===== src/rtl/gray_ptr_conv_pipe.sv =====
// Gray<->binary pointer converter with input capture chain and Gray step-error monitor.
// Latency SYNC_STAGES+1 cycles; accepts a valid every cycle, no backpressure.
module gray_ptr_conv_pipe #(
  parameter int ADDRWIDTH   = 3,
  parameter int SYNC_STAGES = 2,
  parameter int ERRCNT_W    = 8
) (
  input  logic                 clk,
  input  logic                 reset_n,
  input  logic                 mode,
  input  logic                 din_valid,
  input  logic [ADDRWIDTH:0]   din,
  input  logic                 clr_err,
  output logic [ADDRWIDTH:0]   dout,
  output logic                 dout_valid,
  output logic                 step_err,
  output logic [ERRCNT_W-1:0]  err_cnt
);

  localparam int W = ADDRWIDTH + 1;
  localparam logic [ERRCNT_W-1:0] CNT_MAX = '1;

  logic [W-1:0] s_dat;
  logic         s_vld;
  logic         s_mode;

  generate
    if (SYNC_STAGES == 0) begin : g_nosync
      assign s_dat  = din;
      assign s_vld  = din_valid;
      assign s_mode = mode;
    end else begin : g_sync
      logic [W-1:0]           dat_q [SYNC_STAGES];
      logic [SYNC_STAGES-1:0] vld_q;
      logic [SYNC_STAGES-1:0] mode_q;

      always_ff @(posedge clk or negedge reset_n) begin
        if (!reset_n) begin
          for (int i = 0; i < SYNC_STAGES; i++) dat_q[i] <= '0;
          vld_q  <= '0;
          mode_q <= '0;
        end else begin
          dat_q[0]  <= din;
          vld_q[0]  <= din_valid;
          mode_q[0] <= mode;
          for (int i = 1; i < SYNC_STAGES; i++) begin
            dat_q[i]  <= dat_q[i-1];
            vld_q[i]  <= vld_q[i-1];
            mode_q[i] <= mode_q[i-1];
          end
        end
      end

      assign s_dat  = dat_q[SYNC_STAGES-1];
      assign s_vld  = vld_q[SYNC_STAGES-1];
      assign s_mode = mode_q[SYNC_STAGES-1];
    end
  endgenerate

  logic [W-1:0] g2b;
  logic [W-1:0] b2g;
  logic [W-1:0] conv;
  logic [W-1:0] hist;
  logic [W-1:0] diff;
  logic         hist_mode;
  logic         hist_ok;
  logic         multi_bit;
  logic         chk_err;

  // Each binary bit is the parity of all Gray bits at and above it.
  always_comb begin
    g2b = '0;
    for (int i = 0; i < W; i++) g2b[i] = ^(s_dat >> i);
  end

  assign b2g       = s_dat ^ (s_dat >> 1);
  assign conv      = s_mode ? b2g : g2b;
  assign diff      = s_dat ^ hist;
  assign multi_bit = |(diff & (diff - W'(1)));
  assign chk_err   = s_vld && !s_mode && hist_ok && (hist_mode == s_mode) && multi_bit;

  always_ff @(posedge clk or negedge reset_n) begin
    if (!reset_n) begin
      dout       <= '0;
      dout_valid <= 1'b0;
      step_err   <= 1'b0;
      err_cnt    <= '0;
      hist       <= '0;
      hist_mode  <= 1'b0;
      hist_ok    <= 1'b0;
    end else begin
      dout_valid <= s_vld;
      step_err   <= chk_err;
      if (s_vld) begin
        dout      <= conv;
        hist      <= s_dat;
        hist_mode <= s_mode;
        hist_ok   <= 1'b1;
      end
      // Clear takes priority over a coincident error pulse.
      if (clr_err)
        err_cnt <= '0;
      else if (step_err && (err_cnt != CNT_MAX))
        err_cnt <= err_cnt + ERRCNT_W'(1);
    end
  end

endmodule


===== config.mk =====
export PLATFORM = asap7
export DESIGN_NAME = gray_ptr_conv_pipe
export DESIGN_NICKNAME = d
export VERILOG_FILES = /design/src/rtl/gray_ptr_conv_pipe.sv
export SDC_FILE = /design/constraint.sdc
export NUM_CORES = 1
export LEC_CHECK = 0
export BUFFER_PORTS_ARGS = -buffer_cell BUFx2_ASAP7_75t_R
export CAP_MARGIN = 10
export CORE_ASPECT_RATIO = 0.75
export CORE_MARGIN = 1.2
export CORE_UTILIZATION = 56
export CORNER = WC
export CTS_CLUSTER_DIAMETER = 50
export DETAILED_ROUTE_END_ITERATION = 7
export PLACE_DENSITY = 0.9
export REMOVE_ABC_BUFFERS = 1
export SYNTH_ARGS = -nofsm -noshare
export SYNTH_HDL_FRONTEND = slang
export SYNTH_SLANG_ARGS = --single-unit

===== constraint.sdc =====
# times in ps, capacitances in fF
create_clock -name clk -period 370 [get_ports clk]
set_clock_uncertainty 5 [all_clocks]
set_input_delay 0 -clock clk [delete_from_list [all_inputs] [get_ports clk]]
set_output_delay 0 -clock clk [all_outputs]
set_load 0.5 [all_outputs]

==> impl_metrics.toml, run 1 <==
[cells_and_area]
final_common_cell = "BUFx2"
multiInputGateArea_um2 = 7.06
layout_common_cells = "BUFx2, DFFASRHQNx1, TIEHIx1"
layout.nets = 222
nFillCells = 153
area_delta_synth_final_pct = 32.2
seq_area_um2 = 11.8
drive_above_1_share_pct = 42.5
fin_area_um2 = 27.3
antennaDiodeCount = 0

[worst_setup_path]
cpMaxStageDelayCell = "DFFASRHQNx1"
arrival_ps = 391
path_delay_family = "flip-flops"
path_cells = "BUFx2 -> OR4x2 -> OA21x2 -> NOR2x1 -> BUFx2"
rrSetupSlack_ps = 23
path_class = "flop to flop"
crit_path_end_kind = "flop"
crit_path_max_incr_delay_ps = 104
path_buf_inv = 2
crit_top_cell = "BUFx2"
critPathRequiredTime_ps = 414
critPathMaxFanout = 6
startpoint_type = "flop"

[sta]
setup_viol = 0
layout_setup_ws_ps = 23.1
fmax_ghz = 2.88
rsz0062_at_grt = "no"
max_slew_margin_pct = 37.6
slew_viol_final = 0
holdWs_ps = 15.0
hold_viol_final = 0
finalSetupTns_ps = 0
worst_slew_pin_slew_ps = 200
fin_crit_ps = 347
period_share_pct = 93.7

[detailed_routing]
wirelength_um = 364
vias = 1445
routedWlPerCell_um = 1.46
m3_length_um = 181
drt_iter0_markers = 0
drc = 0
ant_nets = 0
dr_wl_m4_um = 36
via_per_inst = 5.78
firstDrtPassIters = 1
wl_m2_um = 129

[cts]
numCtsBuffers = 5
cts_buffer_depth = 2
ctsRootBufferMaster = "BUFx2"
clkTransAtPathRegs_ps = 47
clk_latency_ps = 76
cts_tree = "done"
cts_setup_buffers = 0
post_cts_resized = 0
cts.sinks = 31
ctsHtreeMaxLevel = 2

[run]
cap_violations = 0

[logic_synthesis]
ys_ff_latch = 31
synth.cell_area_um2 = 20.7
synth_cells = 125
post-synth-top-area-cell = "DFFASRHQNx1"
synth_area_per_cell_um2 = 0.165
yosysUniqueCellTypes = 30
synth-main-ff-cell = "DFFASRHQNx1"
synth_seq_area_share_pct = 56.8
yosysWarnings = 1
synthTopCellsByArea = "DFFASRHQNx1, XOR2x2, INVx1, AOI21x1, AND2x2"
synthArstFlopShare_pct = 100
synth_top_area_share_pct = 56.8

[pwr]
power.total_uw = 137
ir_drop_mv = 1.33
p_leak_nw = 249
power.density_nw_per_um2 = 5030

[worst_hold_path]
holdCritPathClass = "input port to asynchronous set/reset pin"

[place]
dp_slack_ps = 44.1
numPortBuffers = 22
dpl_cell_area_um2 = 24.3
gp_congestion = 0.516
hpwl_um = 250

[outcome]
status = "completed"

[die]
num_rows = 18
start_util_pct = 61.1
ios = 23
die_w_um = 9.42
core_area_um2 = 33.9
die_area_um2 = 72.1
die_h_um = 7.66

[grt]
grt_pass1_wl_um = 600
grt_pass1_vias = 1359
grt_usage_pct = 6.71
grt_max_degree = 32
grt_overflow_total = 0
-- where the power goes --
part	total, mW	internal [mW]	leakage, nW	switching [mW]
clock	0.0494	0.0227	11.3	0.0267
combinational	0.0229	0.0123	165	0.0104
sequential	0.0651	0.0617	72.7	0.00333
total	0.137	0.0968	249	0.0404
-- tightest hold or removal path, stage by stage --
cell and delay (ps):
BUFx2 19, BUFx2 22, BUFx2 23, BUFx2 92
-- cells in the mapped netlist (2+ instances only) --
master / number
XOR2x2: 7
INVx1: 25
BUFx2: 4
NOR3x1: 2
NOR2x1: 4
OR4x1: 2
AO21x1: 5
NAND2x1: 3
AOI21x1: 7
OA21x2: 3
BUFx6f: 2
OA211x2: 2
AOI211x1: 3
DFFASRHQNx1: 31
AND4x1: 2
OR3x1: 4
AND2x2: 6
-- per-stage QoR --
| stage | util, % | cells |
|---|---|---|
| floorplan | - | 148 |
| global placement | 71.9 | 211 |
| detailed placement | 71.9 | 211 |
| CTS | 80.7 | 250 |
| global route | 80.7 | 250 |
| finish | 80.7 | 250 |
-- final cells by class --
| type | count | area share [%] |
|---|---|---|
| Timing Repair Buffer | 58 | 15.5 |
| Clock inverter | 1 | 0.320 |
| Sequential cell | 31 | 43.0 |
| Tap cell | 36 | 3.84 |
| Multi-Input combinational cell | 60 | 25.8 |
| Clock buffer | 7 | 2.35 |
| Inverter | 26 | 4.22 |
| Tie cell | 31 | 4.96 |
-- sequential cells by signal, summed over array words and instances, names as in the netlist --
signal	cells
hist_ok	1
g_sync.dat_q	4
hist	3
dout	4
s_dat	4
g_sync.vld_q	2
step_err	1
err_cnt	8
dout_valid	1
hist_mode	1
g_sync.mode_q	2
-- cells by family (layout without fill, tap and decap cells) --
logic type	after synthesis	after routing	synth area share [%]
buf+inv	33	92	8.82
fa+ha+maj	1	1	0.635
flops	31	31	56.8
compound gates	23	23	14.0
xor+xnor	7	7	5.43
other cells	1	31	0.212
simple gates	29	29	14.1
-- final timing paths --
kind / depth (start not counted) / from / to
setup / recovery: 5 / err_cnt[5] / err_cnt[7]
hold / removal: 4 / reset_n / g_sync.dat_q[5]
setup reg to reg: 5 / err_cnt[5] / err_cnt[7]
hold reg to reg: 1 / g_sync.dat_q[6] / s_dat[2]
max in group asynchronous: 4 / reset_n / err_cnt[1]
min in group clk: 5 / din[0] / g_sync.dat_q[4]
-- timing repair --
item / 4_1_cts / 5_1_grt
hold endpoints to repair: 43 / 0
hold buffers: 31 / 0
endpoints found under the setup margin: 0 / 0
-- per-layer routing --
layer / share of wire, % / vias to the layer above / track usage (%)
M7: 0 / - / 0
M6: 0 / 0 / 0
M5: 4.4 / 0 / 3.47
M4: 9.9 / 18 / 3.01
M3: 50 / 83 / 12.9
M2: 35 / 804 / 13.8
M1: - / 540 / -
Power figures use the tool's default switching activity.
==> run 2, diff against run 1 <==
--- a/config.mk
+++ b/config.mk
@@ -7,13 +7,15 @@
 export LEC_CHECK = 0
 export BUFFER_PORTS_ARGS = -buffer_cell BUFx2_ASAP7_75t_R
 export CAP_MARGIN = 10
+export CELL_PAD_IN_SITES_DETAIL_PLACEMENT = 1
+export CELL_PAD_IN_SITES_GLOBAL_PLACEMENT = 2
 export CORE_ASPECT_RATIO = 0.75
 export CORE_MARGIN = 1.2
-export CORE_UTILIZATION = 56
+export CORE_UTILIZATION = 39
 export CORNER = WC
 export CTS_CLUSTER_DIAMETER = 50
 export DETAILED_ROUTE_END_ITERATION = 7
-export PLACE_DENSITY = 0.9
+export PLACE_DENSITY = 0.89
 export REMOVE_ABC_BUFFERS = 1
 export SYNTH_ARGS = -nofsm -noshare
 export SYNTH_HDL_FRONTEND = slang
==> run 2 against run 1 <==
Effect of this change:
- clock power is 3% higher
- combinational power about the same
- largest power group unchanged
- critical path depth is the same
==> impl_metrics.toml, run 2 (synthesis results as in run 1) <==
[outcome]
status = "completed"

[detailed_routing]
ant_nets = 0
firstDrtPassIters = 2
drt_iter0_markers = 34
wirelength_um = 372
routedWlPerCell_um = 1.44
wl_m2_um = 156
dr_wl_m4_um = 28
via_per_inst = 5.33
m3_length_um = 175
vias = 1374
drc = 0

[die]
die_h_um = 8.71
core_area_um2 = 49.4
die_area_um2 = 94.1
num_rows = 22
ios = 23
start_util_pct = 41.9
die_w_um = 10.8

[cells_and_area]
regMostFlops = "err_cnt"
seq_area_um2 = 11.8
final_cells = 258
multiInputGateArea_um2 = 7.06
fin_area_um2 = 27.6
final_common_cell = "BUFx2"
layout_common_cells = "BUFx2, DFFASRHQNx1, TIEHIx1"
area_delta_synth_final_pct = 33.7
nFillCells = 357
layout.nets = 223
largest_reg_flops = 8
drive_above_1_share_pct = 42.5
antennaDiodeCount = 0

[worst_setup_path]
rrSetupSlack_ps = 13
critPathMaxFanout = 6
r2r_cells = 5
rr_endpoint = "err_cnt[7]"
arrival_ps = 395
r2r_start = "err_cnt[5]"
crit_path_end_kind = "flop"
startpoint_type = "flop"
path_class = "flop to flop"
critPathRequiredTime_ps = 408

[cts]
ctsHtreeMaxLevel = 2
clk_latency_ps = 74
post_cts_resized = 0
cts_buffer_depth = 2
cts_tree = "done"
clkTransAtPathRegs_ps = 45
cts.sinks = 31
numCtsBuffers = 5
ctsRootBufferMaster = "BUFx2"

[sta]
setup_viol = 0
finalSetupTns_ps = 0
hold_viol_final = 0
period_share_pct = 96.5
slew_viol_final = 0
fmax_ghz = 2.80
holdWs_ps = 12.9
worst_slew_pin_slew_ps = 206
fin_crit_ps = 357
max_slew_margin_pct = 35.7
rsz0062_at_grt = "no"

[grt]
grt_overflow_total = 0
grt_pass1_vias = 1413
grt_usage_pct = 5.40
grt_pass1_wl_um = 641
grt_max_degree = 32

[worst_hold_path]
worstHoldEndpoint = "err_cnt[6]"
holdCritPathClass = "input port to flop"
hold_start = "clr_err"
worstHoldPathCells = 5

[place]
hpwl_um = 266
placed_cells = 220
numPortBuffers = 22
gp_congestion = 0.577
dpl_cell_area_um2 = 24.6

[pwr]
power.density_nw_per_um2 = 5030
ir_drop_mv = 2.04
p_leak_nw = 251

[run]
cap_violations = 0
[run 2: changes by cell type in the layout (fill, tap and decap cells not counted)]
cell / change
INVx4: -1
BUFx8: +1
[run 2: worst max-delay path by stage]
stage	endpoint	cells past startpoint	start
after detailed placement	err_cnt[0]	3	err_cnt[3]
after global routing	err_cnt[7]	5	err_cnt[5]
after floorplan	err_cnt[0]	3	err_cnt[5]
final	err_cnt[7]	5	err_cnt[5]
after global placement	err_cnt[0]	3	err_cnt[3]
after CTS	err_cnt[7]	5	err_cnt[5]
[run 2: stage by stage]
step                      util, %  power, mW  setup slack, ps
final                        56.0      0.139             12.8
after global routing         56.0      0.145             7.85
after CTS                    56.0      0.140             18.6
after detailed placement     49.9     0.0858             44.4
after global placement       49.9     0.0854             52.0
after floorplan                 -     0.0793             35.1
[run 2: metal layers]
| layer | up-vias | part of all wire [%] | track usage, % |
|---|---|---|---|
| M4 | 18 | 7.5 | 2.60 |
| M5 | 0 | 3.0 | 1.86 |
| M2 | 761 | 42 | 11.7 |
| M1 | 541 | - | - |
| M3 | 54 | 47 | 10.3 |
| M6 | 0 | 0 | 0 |
| M7 | - | 0 | 0 |
[run 2: cell type report]
type / instances / area share (%)
Tie cell: 31 / 4.91
Tap cell: 44 / 4.64
Multi-Input combinational cell: 60 / 25.5
Inverter: 26 / 4.17
Clock buffer: 7 / 2.69
Timing Repair Buffer: 59 / 15.6
Sequential cell: 31 / 42.5
[run 2: worst max-delay path, stage by stage (launching register included)]
cell and delay, ps:
DFFASRHQNx1 111, BUFx2 55, OR4x2 73, OA21x2 40, NOR2x1 15, BUFx2 26
[run 2: repair_timing]
| item | CTS | global route |
|---|---|---|
| setup buffers | 0 | 0 |
| hold endpoints to repair | 43 | 0 |
| hold buffers | 31 | 0 |
[run 2: report_power, final]
part           switching, mW  leakage [nW]  internal [mW]
clock network         0.0243          12.3         0.0267
registers            0.00316          72.7         0.0617
logic                 0.0105           166         0.0125
==> run 3, diff against run 2 <==
--- a/config.mk
+++ b/config.mk
@@ -11,11 +11,12 @@
 export CELL_PAD_IN_SITES_GLOBAL_PLACEMENT = 2
 export CORE_ASPECT_RATIO = 0.75
 export CORE_MARGIN = 1.2
-export CORE_UTILIZATION = 39
+export CORE_UTILIZATION = 35
 export CORNER = WC
 export CTS_CLUSTER_DIAMETER = 50
 export DETAILED_ROUTE_END_ITERATION = 7
-export PLACE_DENSITY = 0.89
+export GPL_TIMING_DRIVEN = 0
+export PLACE_DENSITY = 0.85
 export REMOVE_ABC_BUFFERS = 1
 export SYNTH_ARGS = -nofsm -noshare
 export SYNTH_HDL_FRONTEND = slang
==> constraint.sdc (replaced) <==
# times in ps, capacitances in fF
create_clock -name clk -period 300 [get_ports clk]
set_clock_uncertainty 5 [all_clocks]
set_input_delay 0 -clock clk [delete_from_list [all_inputs] [get_ports clk]]
set_output_delay 0 -clock clk [all_outputs]
set_load 0.5 [all_outputs]
==> run 3 against run 2 <==
Effect of this change:
- the flow now finishes with violations (negative setup slack)
- sequential power grew 23%
- combinational power grew 28%
- highest routed layer unchanged
- first-iteration DRC count shrank 2.9%
- critical path depth shrank 2
- critical path type unchanged
- clock power grew 30%
- sequential cell count is the same
- non-clock buffer count grew 13
==> impl_metrics.toml, run 3 (synthesis results as in run 1) <==
[detailed_routing]
ant_nets = 0
routedWlPerCell_um = 1.32
drt_iter0_markers = 33
drc = 0
wirelength_um = 365
via_per_inst = 5.13
vias = 1416
firstDrtPassIters = 2

[sta]
slew_viol_final = 0
max_slew_margin_pct = 36.4
fmax_ghz = 3.13
worst_slew_pin_slew_ps = 204
period_share_pct = 107
rsz0062_at_grt = "yes"
layout_setup_ws_ps = -19.5
setup_viol = 7
hold_viol_final = 0
fin_crit_ps = 320

[worst_setup_path]
rr_endpoint = "err_cnt[4]"
path_cells = "OR5x1 -> BUFx3 -> AOI211x1"
cpMaxStageDelayCell = "DFFASRHQNx1"
startpoint_type = "flop"
crit_path_end_kind = "flop"
r2r_start = "err_cnt[0]"
path_delay_family = "flip-flops"
path_buf_inv = 1
rrSetupSlack_ps = -20
critPathRequiredTime_ps = 337
arrival_ps = 357
r2r_cells = 3
critPathMaxFanout = 4
crit_path_max_incr_delay_ps = 115
path_class = "flop to flop"

[cts]
clk_latency_ps = 74
clkTransAtPathRegs_ps = 48
cts_tree = "done"
numCtsBuffers = 5
ctsRootBufferMaster = "BUFx2"
ctsHtreeMaxLevel = 2
cts.sinks = 31
cts_buffer_depth = 2

[cells_and_area]
multiInputGateArea_um2 = 7.06
seq_area_um2 = 11.8
area_delta_synth_final_pct = 39.6
final_cells = 276
layout.nets = 236
largest_reg_flops = 8
layout_common_cells = "BUFx2, DFFASRHQNx1, TIEHIx1"
regMostFlops = "err_cnt"
nFillCells = 390
antennaDiodeCount = 0
drive_above_1_share_pct = 46.1
final_common_cell = "BUFx2"
utilization_pct = 50.6

[outcome]
status = "complete, but fails checks"
violations = "negative setup slack"

[die]
core_area_um2 = 57.0
die_area_um2 = 102
die_h_um = 9.06
ios = 23
num_rows = 24
start_util_pct = 36.2
die_w_um = 11.3

[worst_hold_path]
holdCritPathClass = "input port to asynchronous set/reset pin"

[grt]
grt_overflow_total = 0
grt_pass1_wl_um = 635
grt_max_degree = 32
grt_pass1_vias = 1432
grt_usage_pct = 4.88

[place]
gp_congestion = 0.534
hpwl_um = 241
placed_cells = 218
dp_slack_ps = -63.0
numPortBuffers = 22

[pwr]
seqPwrFrac_pct = 45.5
p_int_uw = 126
ir_drop_mv = 1.66
p_leak_nw = 275
switching_share_pct = 28.0
power.density_nw_per_um2 = 6090
power.total_uw = 176
clkPwrFrac_pct = 37.7
combPwrFrac_pct = 16.9
p_sw_uw = 49.2

[run]
cap_violations = 0
[run 3: changes by cell type in the layout (fill, tap and decap cells not counted)]
cell and delta:
BUFx2 +7, BUFx3 +6, INVx3 +1
[run 3: layer usage]
layer	routed length, µm	global-route usage [%]	up-vias
M7	0	0	-
M6	0	0	0
M5	15	1.71	0
M4	18	1.75	18
M3	188	10.7	43
M2	142	9.42	787
M1	-	-	568
[run 3: how the worst max path moves through the flow]
stage | start | endpoint | slack, ps | cells past startpoint
2_1_floorplan | err_cnt[5] | err_cnt[0] | -35 | 3
3_3_place_gp | g_sync.vld_q[1] | step_err | -58 | 3
3_5_place_dp | g_sync.vld_q[1] | step_err | -63 | 3
4_1_cts | err_cnt[2] | err_cnt[5] | -20 | 3
5_1_grt | err_cnt[0] | err_cnt[4] | -28 | 3
6_report | err_cnt[0] | err_cnt[4] | -20 | 3
[run 3: worst reg2reg max path, stage by stage (launching register included)]
cell	delay (ps)
DFFASRHQNx1	115
OR5x1	104
BUFx3	43
AOI211x1	22
[run 3: power groups by stage]
| stage | Sequential [mW] | Clock, mW | Combinational [mW] |
|---|---|---|---|
| finish | 0.0799 | 0.0662 | 0.0296 |
| global route | 0.0803 | 0.0713 | 0.0318 |
| CTS | 0.0800 | 0.0677 | 0.0292 |
| detailed placement | 0.0830 | 0 | 0.0224 |
| global placement | 0.0828 | 0 | 0.0220 |
| floorplan | 0.0823 | 0 | 0.0155 |
[run 3: final cells by class]
cell class / instances / area share (%)
clock buffers: 7 / 2.58
clock inverters: 1 / 0.253
inverters: 26 / 3.99
multi-input cells: 60 / 24.4
flip-flops and latches: 31 / 40.7
well taps: 48 / 4.85
tie cells: 31 / 4.70
repair buffers: 72 / 18.5
[run 3: through the flow]
| step | setup TNS, ps | area [µm²] | hold WS [ps] |
|---|---|---|---|
| 6_report | -63.8 | 28.9 | 17.3 |
| 5_1_grt | -141 | 28.9 | 11.9 |
| 4_1_cts | -26.9 | 28.4 | 14.8 |
| 3_5_place_dp | -248 | 24.3 | 1.92 |
| 3_3_place_gp | -205 | 24.3 | 1.80 |
| 2_1_floorplan | -102 | 21.3 | -33.2 |
[run 3: what timing repair did]
item / 4_1_cts / 5_1_grt
pin swaps: 5 / 3
resized for setup: 3 / 2
setup endpoints to repair: 13 / 9
setup buffers: 14 / 6
endpoints found under the hold margin: 43 / 0
hold buffers: 30 / 0
